===== config.mk =====
export PLATFORM = ihp-sg13g2
export DESIGN_NAME = drive_arbiter
export DESIGN_NICKNAME = d
export VERILOG_FILES = /design/src/rtl/drive_arbiter.sv
export SDC_FILE = /design/constraint.sdc
export NUM_CORES = 1
export LEC_CHECK = 0
export ABC_AREA = 1
export ABC_CLOCK_PERIOD_IN_PS = 3410
export BUFFER_PORTS_ARGS = -buffer_cell sg13g2_buf_2
export CORE_MARGIN = 20
export CORE_UTILIZATION = 39
export DETAILED_ROUTE_END_ITERATION = 16
export HOLD_SLACK_MARGIN = 0.06
export PLACE_DENSITY = 0.65
export RECOVER_POWER = 50
export SYNTH_ARGS = -nofsm -noshare
export SYNTH_HDL_FRONTEND = slang
export SYNTH_SLANG_ARGS = --single-unit

===== constraint.sdc =====
create_clock -name clk -period 3.41 [get_ports clk]
set_clock_uncertainty 0.05 [all_clocks]
set_input_delay 0.5115 -clock clk [delete_from_list [all_inputs] [get_ports clk]]
set_output_delay 0.5115 -clock clk [all_outputs]
set_load 0.05 [all_outputs]

===== src/rtl/drive_arbiter.sv =====
// ============================================================================
// drive_arbiter
// ----------------------------------------------------------------------------
// Chooses between the manual (Arduino link) and the automatic (decision tree)
// drive sources and produces one registered drive code for the motor stage.
// Direct forward<->backward reversals and source switches are separated by a
// forced-stop DEAD interval so the gearbox never sees an instant reversal.
// In manual mode a watchdog stops the vehicle if the link goes quiet.
// An obstacle stop (estop) overrides the drive output without disturbing
// the arbitration state underneath it.
//
// Ports
//   clk          in   1  system clock, rising edge
//   rst_n        in   1  asynchronous active-low reset
//   man_cmd      in   8  manual byte: bit0 w, bit1 a, bit2 s, bit3 d (7:4 unused)
//   man_valid    in   1  one-cycle strobe qualifying man_cmd
//   manual_on    in   1  level, 1 selects the manual source
//   auto_cmd     in   4  drive code from the decision tree (9..15 mean Stop)
//   auto_valid   in   1  one-cycle strobe qualifying auto_cmd
//   estop        in   1  level obstacle stop, highest priority
//   drive_cmd    out  4  0 Stop,1 Fwd,2 Back,3 Left,4 Right,
//                        5 FwdLeft,6 FwdRight,7 BackLeft,8 BackRight
//   mode         out  2  0 none (IDLE or DEAD), 1 manual, 2 auto
//   dead_active  out  1  high while DEAD holds Stop
//   wdog_timeout out  1  high while the manual watchdog has expired
//
// DEAD_CYCLES must be at least 1.
// ============================================================================
module drive_arbiter #(
    parameter int WDOG_CYCLES = 50_000_000,
    parameter int DEAD_CYCLES = 5_000_000
) (
    input  logic       clk,
    input  logic       rst_n,
    input  logic [7:0] man_cmd,
    input  logic       man_valid,
    input  logic       manual_on,
    input  logic [3:0] auto_cmd,
    input  logic       auto_valid,
    input  logic       estop,
    output logic [3:0] drive_cmd,
    output logic [1:0] mode,
    output logic       dead_active,
    output logic       wdog_timeout
);

    // State codes double as mode / pend_mode codes for MANUAL and AUTO.
    localparam logic [1:0] ST_IDLE   = 2'd0;
    localparam logic [1:0] ST_MANUAL = 2'd1;
    localparam logic [1:0] ST_AUTO   = 2'd2;
    localparam logic [1:0] ST_DEAD   = 2'd3;

    localparam logic [1:0] CLS_N = 2'd0;
    localparam logic [1:0] CLS_F = 2'd1;
    localparam logic [1:0] CLS_B = 2'd2;

    localparam int MAX_CYCLES = (WDOG_CYCLES > DEAD_CYCLES) ? WDOG_CYCLES : DEAD_CYCLES;
    localparam int CW         = $clog2(MAX_CYCLES + 1);

    localparam logic [CW-1:0] DEAD_LAST = CW'(DEAD_CYCLES - 1);
    localparam logic [CW-1:0] WDOG_MAX  = CW'(WDOG_CYCLES);

    logic [1:0]    state_q,     state_d;
    logic [3:0]    cur_q,       cur_d;
    logic [3:0]    target_q,    target_d;
    logic [1:0]    pend_mode_q, pend_mode_d;
    logic [CW-1:0] dead_cnt_q,  dead_cnt_d;
    logic [CW-1:0] wdog_cnt_q,  wdog_cnt_d;
    logic          wdog_to_q,   wdog_to_d;
    logic          man_on_q,    man_on_d;
    logic [3:0]    drive_q,     drive_d;

    logic       src_change;
    logic       req_valid;
    logic [3:0] req_code;
    logic [1:0] src_mode;
    logic       accept;
    logic       reversal;
    logic       man_cmd_unused;

    assign man_cmd_unused = ^man_cmd[7:4];

    // w/a/s/d bit pattern to drive code; anything not listed is Stop.
    function automatic logic [3:0] decode_man(input logic [3:0] c);
        case (c)
            4'h1, 4'hA: decode_man = 4'd1;
            4'h4:       decode_man = 4'd2;
            4'h2:       decode_man = 4'd3;
            4'h8:       decode_man = 4'd4;
            4'h3:       decode_man = 4'd5;
            4'h9:       decode_man = 4'd6;
            4'h6:       decode_man = 4'd7;
            4'hC:       decode_man = 4'd8;
            default:    decode_man = 4'd0;
        endcase
    endfunction

    function automatic logic [1:0] dir_class(input logic [3:0] c);
        case (c)
            4'd1, 4'd5, 4'd6: dir_class = CLS_F;
            4'd2, 4'd7, 4'd8: dir_class = CLS_B;
            default:          dir_class = CLS_N;
        endcase
    endfunction

    // Request selection. A source switch outside IDLE always wins over a
    // strobe in the same cycle, so that strobe is dropped.
    always_comb begin
        src_change = (manual_on != man_on_q);
        req_valid  = manual_on ? man_valid : auto_valid;
        req_code   = manual_on ? decode_man(man_cmd[3:0])
                               : ((auto_cmd > 4'd8) ? 4'd0 : auto_cmd);
        src_mode   = manual_on ? ST_MANUAL : ST_AUTO;
        accept     = req_valid && !(src_change && (state_q != ST_IDLE));
        reversal   = ((dir_class(cur_q) == CLS_F) && (dir_class(req_code) == CLS_B)) ||
                     ((dir_class(cur_q) == CLS_B) && (dir_class(req_code) == CLS_F));
    end

    // Main arbitration. cur holds the drive code the state wants to show;
    // estop only masks it on the way to the output register, so releasing
    // estop brings the underlying value straight back.
    always_comb begin
        state_d     = state_q;
        cur_d       = cur_q;
        target_d    = target_q;
        pend_mode_d = pend_mode_q;
        dead_cnt_d  = dead_cnt_q;
        wdog_cnt_d  = '0;
        wdog_to_d   = 1'b0;
        man_on_d    = manual_on;

        case (state_q)
            ST_IDLE: begin
                if (accept) begin
                    state_d     = src_mode;
                    cur_d       = req_code;
                    target_d    = req_code;
                    pend_mode_d = src_mode;
                end
            end

            ST_MANUAL, ST_AUTO: begin
                if (src_change) begin
                    state_d     = ST_DEAD;
                    cur_d       = 4'd0;
                    target_d    = 4'd0;
                    pend_mode_d = src_mode;
                    dead_cnt_d  = '0;
                end else if (accept) begin
                    target_d    = req_code;
                    pend_mode_d = src_mode;
                    if (reversal) begin
                        state_d    = ST_DEAD;
                        cur_d      = 4'd0;
                        dead_cnt_d = '0;
                    end else begin
                        cur_d = req_code;
                    end
                end else if (state_q == ST_MANUAL) begin
                    // Quiet manual link: count up and saturate; at the limit
                    // the vehicle stops but stays in MANUAL.
                    if (wdog_cnt_q != WDOG_MAX) begin
                        wdog_cnt_d = wdog_cnt_q + CW'(1);
                    end else begin
                        wdog_cnt_d = wdog_cnt_q;
                    end
                    if (wdog_cnt_d == WDOG_MAX) begin
                        wdog_to_d = 1'b1;
                        cur_d     = 4'd0;
                    end
                end
            end

            default: begin
                // DEAD: a source switch restarts the interval with a Stop
                // target; otherwise requests only refresh the target.
                if (src_change) begin
                    pend_mode_d = src_mode;
                    target_d    = 4'd0;
                    dead_cnt_d  = '0;
                end else begin
                    if (accept) begin
                        target_d    = req_code;
                        pend_mode_d = src_mode;
                    end
                    if (dead_cnt_q == DEAD_LAST) begin
                        state_d = pend_mode_d;
                        cur_d   = target_d;
                    end else begin
                        dead_cnt_d = dead_cnt_q + CW'(1);
                    end
                end
            end
        endcase

        drive_d = estop ? 4'd0 : cur_d;
    end

    // State and output registers.
    always_ff @(posedge clk or negedge rst_n) begin
        if (!rst_n) begin
            state_q     <= ST_IDLE;
            cur_q       <= 4'd0;
            target_q    <= 4'd0;
            pend_mode_q <= ST_IDLE;
            dead_cnt_q  <= '0;
            wdog_cnt_q  <= '0;
            wdog_to_q   <= 1'b0;
            man_on_q    <= 1'b0;
            drive_q     <= 4'd0;
        end else begin
            state_q     <= state_d;
            cur_q       <= cur_d;
            target_q    <= target_d;
            pend_mode_q <= pend_mode_d;
            dead_cnt_q  <= dead_cnt_d;
            wdog_cnt_q  <= wdog_cnt_d;
            wdog_to_q   <= wdog_to_d;
            man_on_q    <= man_on_d;
            drive_q     <= drive_d;
        end
    end

    assign drive_cmd    = drive_q;
    assign mode         = (state_q == ST_MANUAL) ? 2'd1 :
                          (state_q == ST_AUTO)   ? 2'd2 : 2'd0;
    assign dead_active  = (state_q == ST_DEAD);
    assign wdog_timeout = wdog_to_q;

endmodule


# Word level (Yosys, flattened, before mapping)
# Memory sizes are Yosys's and may differ from the RTL's.
# Cells that the tools add are included.
# word_totals
n_memories,1
regBits,70
word_cells,109
romBits,64
# memory_table
memory,depth,width,read_ports,rd_clocked_by_memory_dff,write_ports,line_no,source
(no name shown),16,4,1,0,0,85,case (c)
# classes
muxes,51
n_lt_le_gt_ge,1
n_reduce_logical,16
add_sub_neg,2
bitwise,1
n_eq_ne,28
# op_table
operator,count
$mux W26,14
$mux W4,14
$add A26 B1 Y26 const B,2
$pmux W26 S2,1
$eq A26 B23 Y1 const B,1
$eq A26 B26 Y1 const B,1
$ne A26 B26 Y1 const B,1
$eq A4 B3 Y1 const B,6
$mux W2,12
$pmux W2 S2,3
$reduce_or A3 Y1,4
$eq A2 B2 Y1 const B,4
$eq A4 B1 Y1 const B,2
$eq A4 B2 Y1 const B,2
$eq A4 B4 Y1 const B,2
$pmux W4 S2,1
$eq A2 B1 Y1 const B,3
$mux W1,6
$ne A3 B3 Y1 const B,2
$reduce_and A5 Y1,1
$gt A4 B4 Y1 const B,1
$logic_and A1 B1 Y1,4
$reduce_and A4 Y1,1
$ne A3 B1 Y1 const B,1
10 further kinds,10

# Logic depth before layout (Yosys ltp)
# Gate-level depths: netlist (run 1).
# logic_depth
ltp_word,14
ltp_mapped,20
depth_no_buf,19

# Worst setup path before layout (run 1)
# No wires, ideal clock.
# synth_timing
path_type,input-to-reg
start,input manual_on
end,register dead_cnt_q[9]
t_arrival_ns,1.896
setup_ns,0.138
t_required_ns,3.222
n_path_buf,3
slack_ns,1.326
stages,18
cell_sequence,buf_2 inv_1 a21oi_1 nand2_1 nand2b_1 nand2_1 nand2_1 o21ai_1 nand2_1 nand2_1 nand2_1 nand2_1 nand2_1 buf_2 inv_1 buf_2 nand4_1 a221oi_1
# synth_between
elab_chain_len,9
# synth_lines
item,line_no,source
from (decl),37,"input logic manual_on,"
$mux W4,111,req_code = manual_on ? decode_man(man_cmd[3:0])
"$eq A4 B2 Y1, or another cell as far along",99,case (c)
$reduce_or A3 Y1,99,
$pmux W2 S2,99,
$eq A2 B2 Y1 or $eq A2 B1 Y1 (tied branches),"115, 116",
$logic_and A1 B1 Y1 (on tied branches),"115, 116",
$logic_or A1 B1 Y1,115,reversal = ((dir_class(cur_q) == CLS_F) && (dir_class(req_code) == CLS_B)) ||
$ne A3 B3 Y1 (no line),-,
$reduce_and A4 Y1 (no line),-,
to (signal assigned),216,dead_cnt_q <= dead_cnt_d;
to (decl),67,"logic [CW-1:0] dead_cnt_q, dead_cnt_d;"
# Several ways; a longest one is shown, not always the timed one.
# A chain may end at the register's enable or synchronous reset.

# Worst setup path after layout (run 1)
# layout_timing
start,register wdog_cnt_q[1]
end,"register drive_q[1], in the netlist drive_cmd[1]"
# layout_between
elab_chain_len,13
# layout_lines
item,line_no,source
from (decl),68,"logic [CW-1:0] wdog_cnt_q, wdog_cnt_d;"
from (signal assigned),217,wdog_cnt_q <= wdog_cnt_d;
$add A26 B1 Y26 or $ne A26 B26 Y1 (tied branches),"163, 162",
$mux W26 *,162,if (wdog_cnt_q != WDOG_MAX) begin
$mux W26 *,159,end else if (state_q == ST_MANUAL) begin
$mux W26 *,149,end else if (accept) begin
$mux W26 *,143,if (src_change) begin
$mux W26 *,132,case (state_q)
$eq A26 B26 Y1 *,167,if (wdog_cnt_d == WDOG_MAX) begin
$mux W4 *,167,
$mux W4 *,159,
$mux W4 *,149,
$mux W4 *,143,
$pmux W4 S2 *,132,
$mux W4 *,196,drive_d = estop ? 4'd0 : cur_d;
named net drive_d[1],71,"logic [3:0] drive_q, drive_d;"
to (signal assigned),220,drive_q <= drive_d;
to (decl),71,
# The timed path passes the listed nets; every way through them passes the cells marked *. The select of a mux whose other input is x is not followed.

==> reports/metrics.cfg, run 1 <==
[run_status]
status=complete, but fails checks
violations=fanout limit

[floorplan]
fp.dieH_um=176
core_area_um2=17900
rows=35
ioPinCount=26
die_area_um2=30900
n_tap_cell=0
start_util=0.401
die_w_um=176

[global_route]
grt.metal3_usage=0.0913
grt_max_degree=17
grt_pass1_wl_mm=20.5
grt_busiest_layer=Metal2
track_usage=0.0563
grt_overflow_total=0
grt_use_metal2=0.139
antenna_found_initial=0
grtUsagemetal4=0.000442
grt_pass1_vias=3577

[synth]
synth_seq_area_share=0.477
synth_comb_area_leader=simple AND/OR/NAND/NOR gates
synthSimpleGateAreaFrac=0.320
netlist_area_um2=7190
synth_warnings=1
synth_mux_area_frac=0
synth_xor_area_frac=0.0283
synth_compound_area_frac=0.101
ys_ff_latch=70
syn-num-nets=531
avgSynthCellArea_um2=14.0
synth_cells=513
ys_types=29
synth_flop_cell=dfrbpq_1

[clock_tree]
clock_sinks=70
cts_tree=done
max-clock-path-buffers=2
root_buffer=buf_4
cts_resized=0
postCtsHoldBufs=0
cts_setup_buffers=0
htreeDepth=4
cts_buffers=17
insertion_delay_ns=0.33
clk_pin_slew_ns=0.03

[critical_path]
path_cells=nand2_2, nor3_2, nand4_1, nor3_2, nand4_1, nor3_2, nand2_2, xnor2_1, nand2_1, nor2_2, nand2_2, nand2_1, nand2_1, nand2_2, a21oi_1
crit_type=reg -> reg
start_kind=flop
cp.arrival_ns=2.67
crit_cells=15
required_ns=3.57
cp_max_fo=6
max_stage_delay_ns=0.39
critical_path.slowest_cell=nand4_1
worst_setup_path_end_kind=flop
critPathBufInv=0
r2r_cells=15
path_delay_family=simple AND/OR/NAND/NOR gates
critPathMostFrequentCell=nand2_2

[drt]
drc=0
wl_metal2_mm=6.34
vias=3444
vias_per_cell=6.03
ant_nets=0
wl_mm=12.1
metal3_length_mm=5.32
wl_metal4_um=375
drt_iter0_drc=141
post_drt_wl_per_cell_um=21.1
first_pass_iters=4

[power]
ir_worst_vdd_uv=3720
p_leak_nw=659
p_per_area_nw_per_um2=233
p_total_w=0.00183

[timing]
period_share=0.737
tightest_slew_ns=0.391
finalSetupViolCount=0
final.setup.tns_ns=0
grt_setup_unrepaired=false
drv_fanout=1
drv_slew=0
timing.fmax_mhz=398
slew_headroom=0.844
final_hold_viol_count=0
setup_ws_ns=0.897
period_minus_slack_ns=2.51

[place]
gp_congestion=0.462
place_hpwl_mm=9.37
place_ws_ns=0.831
port_buffers=21

[run]
drv_cap=0

[layout]
fill_cells=1083
drive_gt1_frac=0.102
area_delta_synth_final_pct=9.39
fin_util=0.439
antenna_cells=0
nNetsFinal=581

[worst_hold_path]
holdCritPathClass=reg -> reg
hold-path-cell-count=2

## registers in the layout, indices dropped and copies added, names as in the netlist
signal / cells
dead_cnt_q: 26
wdog_cnt_q: 26
cur_q: 4
drive_cmd: 4
wdog_timeout: 1
man_on_q: 1
state_q: 2
pend_mode_q: 2
target_q: 4
## metal layers
metal   share of wire  vias to the layer above
Metal1              -                     1827
Metal2           0.53                     1531
Metal3           0.44                       84
Metal4          0.031                        2
Metal5         0.0033                        -
## path summary, 6_finish.rpt
| check | slack, ns | end | start |
|---|---|---|---|
| worst max-delay path | 0.90 | drive_cmd[1] | wdog_cnt_q[1] |
| worst min-delay path | 0.24 | dead_cnt_q[4] | dead_cnt_q[4] |
| worst max register to register | 0.90 | drive_cmd[1] | wdog_cnt_q[1] |
| worst min register to register | 0.24 | dead_cnt_q[4] | dead_cnt_q[4] |
| max in group asynchronous | 2.05 | cur_q[3] | rst_n |
| min in group asynchronous | 0.44 | dead_cnt_q[3] | rst_n |
## synthesized netlist by cell type, types with 4 or more instances
master,n,area [µm²]
nor4_1,5,54.4
nand2b_1,13,118
nor3_2,8,131
nand2_2,11,120
and3_1,4,50.8
buf_2,4,36.3
a22oi_1,5,54.2
dfrbpq_1,70,3430
nand2_1,68,494
nand3_1,30,272
inv_1,82,446
o21ai_1,21,191
xnor2_1,12,174
nor3_1,20,181
nand4_1,14,152
a221oi_1,4,58.1
a21oi_1,39,354
nor2b_1,7,63.5
and2_1,8,72.6
nor2_1,70,508
## worst reg2reg max path, stage delays in order, from the launching register on
cell and delay [ns]:
dfrbpq_1 0.21, nand2_2 0.09, nor3_2 0.16, nand4_1 0.28, nor3_2 0.21, nand4_1 0.39, nor3_2 0.27, nand2_2 0.11
xnor2_1 0.15, nand2_1 0.10, nor2_2 0.07, nand2_2 0.08, nand2_1 0.05, nand2_1 0.06, nand2_2 0.04, a21oi_1 0.06
## cell type report
| class | instances | area (µm²) | share of cell area |
|---|---|---|---|
| sequential | 70 | 3430 | 0.436 |
| multi-input combinational | 352 | 3230 | 0.410 |
| inverter | 82 | 446 | 0.0568 |
| clock buffer | 17 | 392 | 0.0498 |
| timing repair buffer | 40 | 316 | 0.0401 |
| clock inverter | 10 | 54.4 | 0.00692 |
## cell families after synthesis
group / Yosys count
xor+xnor: 14
simple gates: 264
compound gates: 74
buf+inv: 91
flops: 70
## where the power goes
part	switching, W	internal (W)	total, W
clock	0.000235	0.000362	0.000598
sequential	0.00000706	0.00114	0.00114
combinational	0.0000626	0.0000303	0.0000930
## cell usage in the layout (no fill, tap or decap), types with 7 or more instances in the layout
master and n:
nand3_1 30, and2_1 8, nor2b_1 7, inv_1 92, a21oi_1 39, nor3_1 20, nor3_2 8, o21ai_1 21
nand2_1 68, nand2_2 11, xnor2_1 12, buf_2 14, nand4_1 14, dfrbpq_1 70, nor2_1 70, buf_8 16
nand2b_1 13, buf_1 26
## per-stage QoR
stage | cells | hold slack, ns | cell area [µm²]
4_1_cts | 571 | 0.239 | 7880
2_1_floorplan | 513 | 0.215 | 7190
3_3_place_gp | 544 | 0.228 | 7430
5_1_grt | 571 | 0.258 | 7860
3_5_place_dp | 544 | 0.230 | 7430
6_report | 571 | 0.243 | 7860
Power figures use the tool's default switching activity.
==> run 2, diff against run 1 <==
--- a/config.mk
+++ b/config.mk
@@ -6,13 +6,13 @@
 export NUM_CORES = 1
 export LEC_CHECK = 0
 export ABC_AREA = 1
-export ABC_CLOCK_PERIOD_IN_PS = 3410
+export ABC_CLOCK_PERIOD_IN_PS = 2300
 export BUFFER_PORTS_ARGS = -buffer_cell sg13g2_buf_2
 export CORE_MARGIN = 20
 export CORE_UTILIZATION = 39
 export DETAILED_ROUTE_END_ITERATION = 16
 export HOLD_SLACK_MARGIN = 0.06
-export PLACE_DENSITY = 0.65
+export PLACE_DENSITY = 0.68
 export RECOVER_POWER = 50
 export SYNTH_ARGS = -nofsm -noshare
 export SYNTH_HDL_FRONTEND = slang
==> constraint.sdc (replaced) <==
create_clock -name clk -period 2.3 [get_ports clk]
set_clock_uncertainty 0.05 [all_clocks]
set_input_delay 0.345 -clock clk [delete_from_list [all_inputs] [get_ports clk]]
set_output_delay 0.345 -clock clk [all_outputs]
set_load 0.05 [all_outputs]
==> reports/metrics.cfg, run 2 (same netlist as run 1, synthesis figures left out) <==
[drt]
post_drt_wl_per_cell_um=19.9  ; -6.0%
drc=0  ; unchanged
wl_mm=11.7  ; -2.9%
ant_nets=0  ; unchanged
metal3_length_mm=5.02  ; -5.7%
wl_metal2_mm=6.48  ; +2.2%
drt_iter0_drc=152  ; +7.8%
vias_per_cell=5.89  ; -2.3%
vias=3475  ; +0.90%
wl_metal4_um=226  ; -40%
first_pass_iters=4  ; unchanged

[timing]
final_hold_viol_count=0  ; unchanged
finalSetupViolCount=0  ; unchanged
tightest_slew_ns=0.233  ; -0.157 ns
final.setup.tns_ns=0  ; unchanged
period_minus_slack_ns=2.11  ; -0.403 ns
period_share=0.917  ; +0.180
drv_fanout=1  ; unchanged
hold_slack_ns=0.114  ; -0.130 ns
drv_slew=0  ; unchanged
timing.fmax_mhz=474  ; +19%
slew_headroom=0.907  ; +0.0628

[critical_path]
start_kind=flop
crit_type=reg -> reg
critPathBufInv=1  ; +1
max_stage_delay_ns=0.20  ; -0.19 ns
critPathMostFrequentCell=nand2_1
r2r_cells=16  ; +1
worst_setup_path_end_kind=flop
path_cells=nand2_1, nor3_2, nand2_2, nor2_2, nand3_1, nor3_2, nand2_1, nor2b_2, nand2_1, nor3_2, nand3_1, nor4_2, buf_1, nand4_1, nand2_1, nor2b_1
cp.arrival_ns=2.28  ; -0.39 ns
path_delay_family=simple AND/OR/NAND/NOR gates
critical_path.slowest_cell=dfrbpq_1
crit_cells=16  ; +1
cp_max_fo=4  ; -2
required_ns=2.47  ; -1.10 ns

[layout]
reg_top3=dead_cnt_q x26, wdog_cnt_q x26
final_common_cell=inv_1
nNetsFinal=600  ; +3.3%
drive_gt1_frac=0.108  ; +0.00690
instances_no_fill=590  ; +3.3%
fill_cells=1100  ; +1.6%
fin_util=0.448  ; +0.00902
antenna_cells=0  ; unchanged
area_delta_synth_final_pct=11.6
layout_common_cells=inv_1, dfrbpq_1, nor2_1

[floorplan]
n_tap_cell=0  ; unchanged
ioPinCount=26  ; unchanged
die_w_um=176  ; unchanged
die_area_um2=30900  ; unchanged
start_util=0.401  ; unchanged
fp.dieH_um=176  ; unchanged
core_area_um2=17900  ; unchanged
rows=35  ; unchanged

[run_status]
violations=fanout limit
status=complete, but fails checks

[global_route]
grt_pass1_vias=3465  ; -3.1%
grt_overflow_total=0  ; unchanged
antenna_found_initial=0  ; unchanged
grt_max_degree=17  ; unchanged
grt_pass1_wl_mm=19.5  ; -4.6%
track_usage=0.0539  ; -0.00240

[clock_tree]
clock_sinks=70  ; unchanged
clk_pin_slew_ns=0.04  ; about the same
cts_tree=done
htreeDepth=4  ; unchanged
root_buffer=buf_4
max-clock-path-buffers=2  ; unchanged
cts_buffers=17  ; unchanged
insertion_delay_ns=0.33  ; about the same

[worst_hold_path]
hold-path-cell-count=2  ; unchanged
holdCritPathClass=in -> reg

[power]
p_leak_nw=649  ; -1.5%
p_total_w=0.00271  ; +48%
p_per_area_nw_per_um2=337  ; +45%
ir_worst_vdd_uv=5540  ; +49%

[run]
drv_cap=0  ; unchanged

[place]
placed_cells=557  ; +2.4%
place_hpwl_mm=9.09  ; -3.0%
port_buffers=21  ; unchanged
gp_congestion=0.461  ; -0.19%

==> run 2: cell types whose count changed in the layout (fill, tap and decap cells not counted), sizes merged <==
cell,previous run,this run
buf,57,75
dlygate4sd3,0,1
==> run 2: worst register-to-register path: stages (launching register included) <==
cell	delay [ns]
dfrbpq_1	0.20
nand2_1	0.09
nor3_2	0.12
nand2_2	0.09
nor2_2	0.08
nand3_1	0.13
nor3_2	0.13
nand2_1	0.10
nor2b_2	0.10
nand2_1	0.10
nor3_2	0.12
nand3_1	0.17
nor4_2	0.21
buf_1	0.14
nand4_1	0.09
nand2_1	0.05
nor2b_1	0.04
==> run 2: cell type report <==
cell class | count | area [µm²] | share of cell area
clock buffer | 17 | 392 | 0.0488
clock inverter | 10 | 54.4 | 0.00678
timing repair buffer | 59 | 470 | 0.0586
inverter | 82 | 446 | 0.0556
multi-input combinational | 352 | 3230 | 0.403
sequential | 70 | 3430 | 0.427
==> run 2: what timing repair did <==
action / 4_1_cts / 5_1_grt
hold endpoints to repair: 0 / 1
setup buffers: 0 / 5
hold buffers: 0 / 1
endpoints found under the setup margin: 0 / 3
gates resized for setup: 0 / 2
==> run 2: through the flow <==
stage	worst slack, ns	area, µm²
after floorplan	0.368	7190
after global routing	-0.0176	8030
final	0.190	8030
after CTS	0.178	7970
after global placement	0.171	7530
after detailed placement	0.0815	7530
==> run 2: path summary, 6_finish.rpt <==
path	end	startpoint	slack (ns)
max	dead_cnt_q[25]	dead_cnt_q[1]	0.19
min	drive_cmd[3]	estop	0.11
max reg2reg	dead_cnt_q[25]	dead_cnt_q[1]	0.19
min reg2reg	dead_cnt_q[19]	dead_cnt_q[19]	0.24
max in group asynchronous	target_q[1]	rst_n	1.37
min in group asynchronous	dead_cnt_q[0]	rst_n	0.27
==> run 2: metal layers <==
metal	global-route usage	vias up	part of all wire
Metal4	0	0	0.019
Metal2	0.139	1552	0.55
Metal5	0	-	0
Metal1	-	1873	-
Metal3	0.0835	50	0.43
==> run 2: power by group <==
part / switching, W / total, W / internal, W
Sequential: 0.0000102 / 0.00169 / 0.00168
Clock: 0.000334 / 0.000871 / 0.000536
Combinational: 0.0000917 / 0.000139 / 0.0000475
Total: 0.000436 / 0.00271 / 0.00227
==> run 3, diff against run 2 <==
==> constraint.sdc (replaced) <==
create_clock -name clk -period 2.3 [get_ports clk]
set_clock_uncertainty 0.05 [all_clocks]
set_input_delay 0.23 -clock clk [delete_from_list [all_inputs] [get_ports clk]]
set_output_delay 0.23 -clock clk [all_outputs]
set_load 0.05 [all_outputs]
==> reports/metrics.cfg, run 3 (same netlist as run 1, synthesis figures left out) <==
[clock_tree]
root_buffer=buf_4
clock_sinks=70  ; unchanged
insertion_delay_ns=0.33  ; about the same
cts_buffers=17  ; unchanged
clk_pin_slew_ns=0.03  ; about the same
htreeDepth=4  ; unchanged
cts_tree=done
max-clock-path-buffers=2  ; unchanged

[drt]
vias_per_cell=5.93  ; +0.71%
drt_iter0_drc=162  ; +6.6%
first_pass_iters=4  ; unchanged
ant_nets=0  ; unchanged
vias=3648  ; +5.0%
wl_mm=12.3  ; +5.1%
drc=0  ; unchanged
post_drt_wl_per_cell_um=20.0  ; +0.80%

[timing]
grt_setup_unrepaired=true
finalSetupViolCount=0  ; unchanged
drv_fanout=1  ; unchanged
period_minus_slack_ns=2.19  ; +0.0841 ns
period_share=0.954  ; +0.0366
final_hold_viol_count=0  ; unchanged
final.setup.tns_ns=0  ; unchanged
slew_headroom=0.906  ; about the same
drv_slew=0  ; unchanged
hold_slack_ns=0.121  ; +0.00775 ns
tightest_slew_ns=0.235  ; +0.00159 ns
timing.fmax_mhz=456  ; -3.8%

[layout]
drive_gt1_frac=0.111  ; +0.00209
fin_util=0.459  ; +0.0113
fill_cells=1102  ; +0.18%
area_delta_synth_final_pct=14.5
antenna_cells=0  ; unchanged
final_common_cell=inv_1
layout_common_cells=inv_1, nor2_1, dfrbpq_1
reg_top3=dead_cnt_q x26, wdog_cnt_q x26
nNetsFinal=625  ; +4.2%

[critical_path]
r2r_cells=25  ; +9
setup.worst_path.end=dead_cnt_q[8]
cp_max_fo=3  ; -1
required_ns=2.46  ; about the same
crit_type=reg -> reg
worst_setup_path_end_kind=flop
crit_start=dead_cnt_q[1]
cp.arrival_ns=2.35  ; +0.07 ns
start_kind=flop
rr_endpoint=dead_cnt_q[8]
r2r-start=dead_cnt_q[1]
max_stage_delay_ns=0.20  ; about the same
r2r_setup_slack_ns=0.11  ; -0.08 ns
critPathMostFrequentCell=buf_1
critical_path.slowest_cell=dfrbpq_2

[floorplan]
die_area_um2=30900  ; unchanged
fp.dieH_um=176  ; unchanged
core_area_um2=17900  ; unchanged
rows=35  ; unchanged
die_w_um=176  ; unchanged
ioPinCount=26  ; unchanged
n_tap_cell=0  ; unchanged
start_util=0.401  ; unchanged

[power]
p_leak_nw=633  ; -2.4%
ir_worst_vdd_uv=4210  ; -24%
p_per_area_nw_per_um2=330  ; -2.0%

[place]
gp_congestion=0.461  ; about the same
place_hpwl_mm=9.36  ; +3.0%
port_buffers=21  ; unchanged

[global_route]
grt_max_degree=17  ; unchanged
grt_overflow_total=0  ; unchanged
grt_pass1_wl_mm=20.2  ; +3.2%
grt_pass1_vias=3594  ; +3.7%
track_usage=0.0552  ; +0.00134
antenna_found_initial=0  ; unchanged

[run_status]
violations=fanout limit
status=complete, but fails checks

[run]
drv_cap=0  ; unchanged

[worst_hold_path]
holdCritPathClass=in -> reg
hold-path-cell-count=2  ; unchanged

[run 3: changes by cell type in the layout (fill, tap and decap cells not counted), sizes merged]
cell         previous run  this run
buf                    75        99
dlygate4sd3             1         2
[run 3: worst min-delay path by stage]
stage,from,to,slack (ns)
final,manual_on,man_on_q,0.12
after global routing,manual_on,man_on_q,0.13
after CTS,rst_n,dead_cnt_q[3],0.06
after detailed placement,dead_cnt_q[4],dead_cnt_q[4],0.23
after global placement,dead_cnt_q[4],dead_cnt_q[4],0.23
after floorplan,manual_on,man_on_q,0.21
[run 3: worst max-delay path, delay by kind of cell, from the launching register on]
| kind | cells | cell delay [ns] |
|---|---|---|
| DFF | 1 | 0.20 |
| AOI/OAI and AO/OA | 2 | 0.16 |
| buffers and inverters | 18 | 1.17 |
| and+or+nand+nor | 5 | 0.46 |
[run 3: final cells by class]
class	count	area, µm²	share of cell area
inverters	82	446	0.0542
repair buffers	84	659	0.0800
flip-flops and latches	70	3430	0.417
multi-input cells	352	3240	0.394
clock inverters	10	54.4	0.00662
clock buffers	17	392	0.0476
[run 3: power breakdown]
part,total (W),internal (W),switching (W)
clock,0.000880,0.000536,0.000343
sequential,0.00170,0.00169,0.0000113
combinational,0.000140,0.0000476,0.0000927
total,0.00272,0.00227,0.000447
[run 3: through the flow]
step / instances / power, W / setup slack, ns / cell area [µm²]
final: 615 / 0.00272 / 0.106 / 8230
after CTS: 583 / 0.00273 / 0.157 / 7970
after global placement: 555 / 0.00185 / 0.217 / 7510
after global routing: 615 / 0.00280 / -0.0596 / 8230
after detailed placement: 555 / 0.00185 / 0.178 / 7510
after floorplan: 513 / 0.00180 / 0.368 / 7190
[run 3: metal layers]
layer   share of wire  wire length [µm]  global-route usage  vias up
Metal1              -                 -                   -     1922
Metal2           0.54              6700               0.141     1638
Metal3           0.42              5190              0.0867       86
Metal4          0.034               418                   0        2
Metal5        0.00057                 7                   0        -
[run 3: timing repair]
item	CTS	global route
endpoints found under the setup margin	0	16
hold buffers	1	1
endpoints found under the hold margin	4	1
setup buffers	0	31
gates resized for setup	0	9
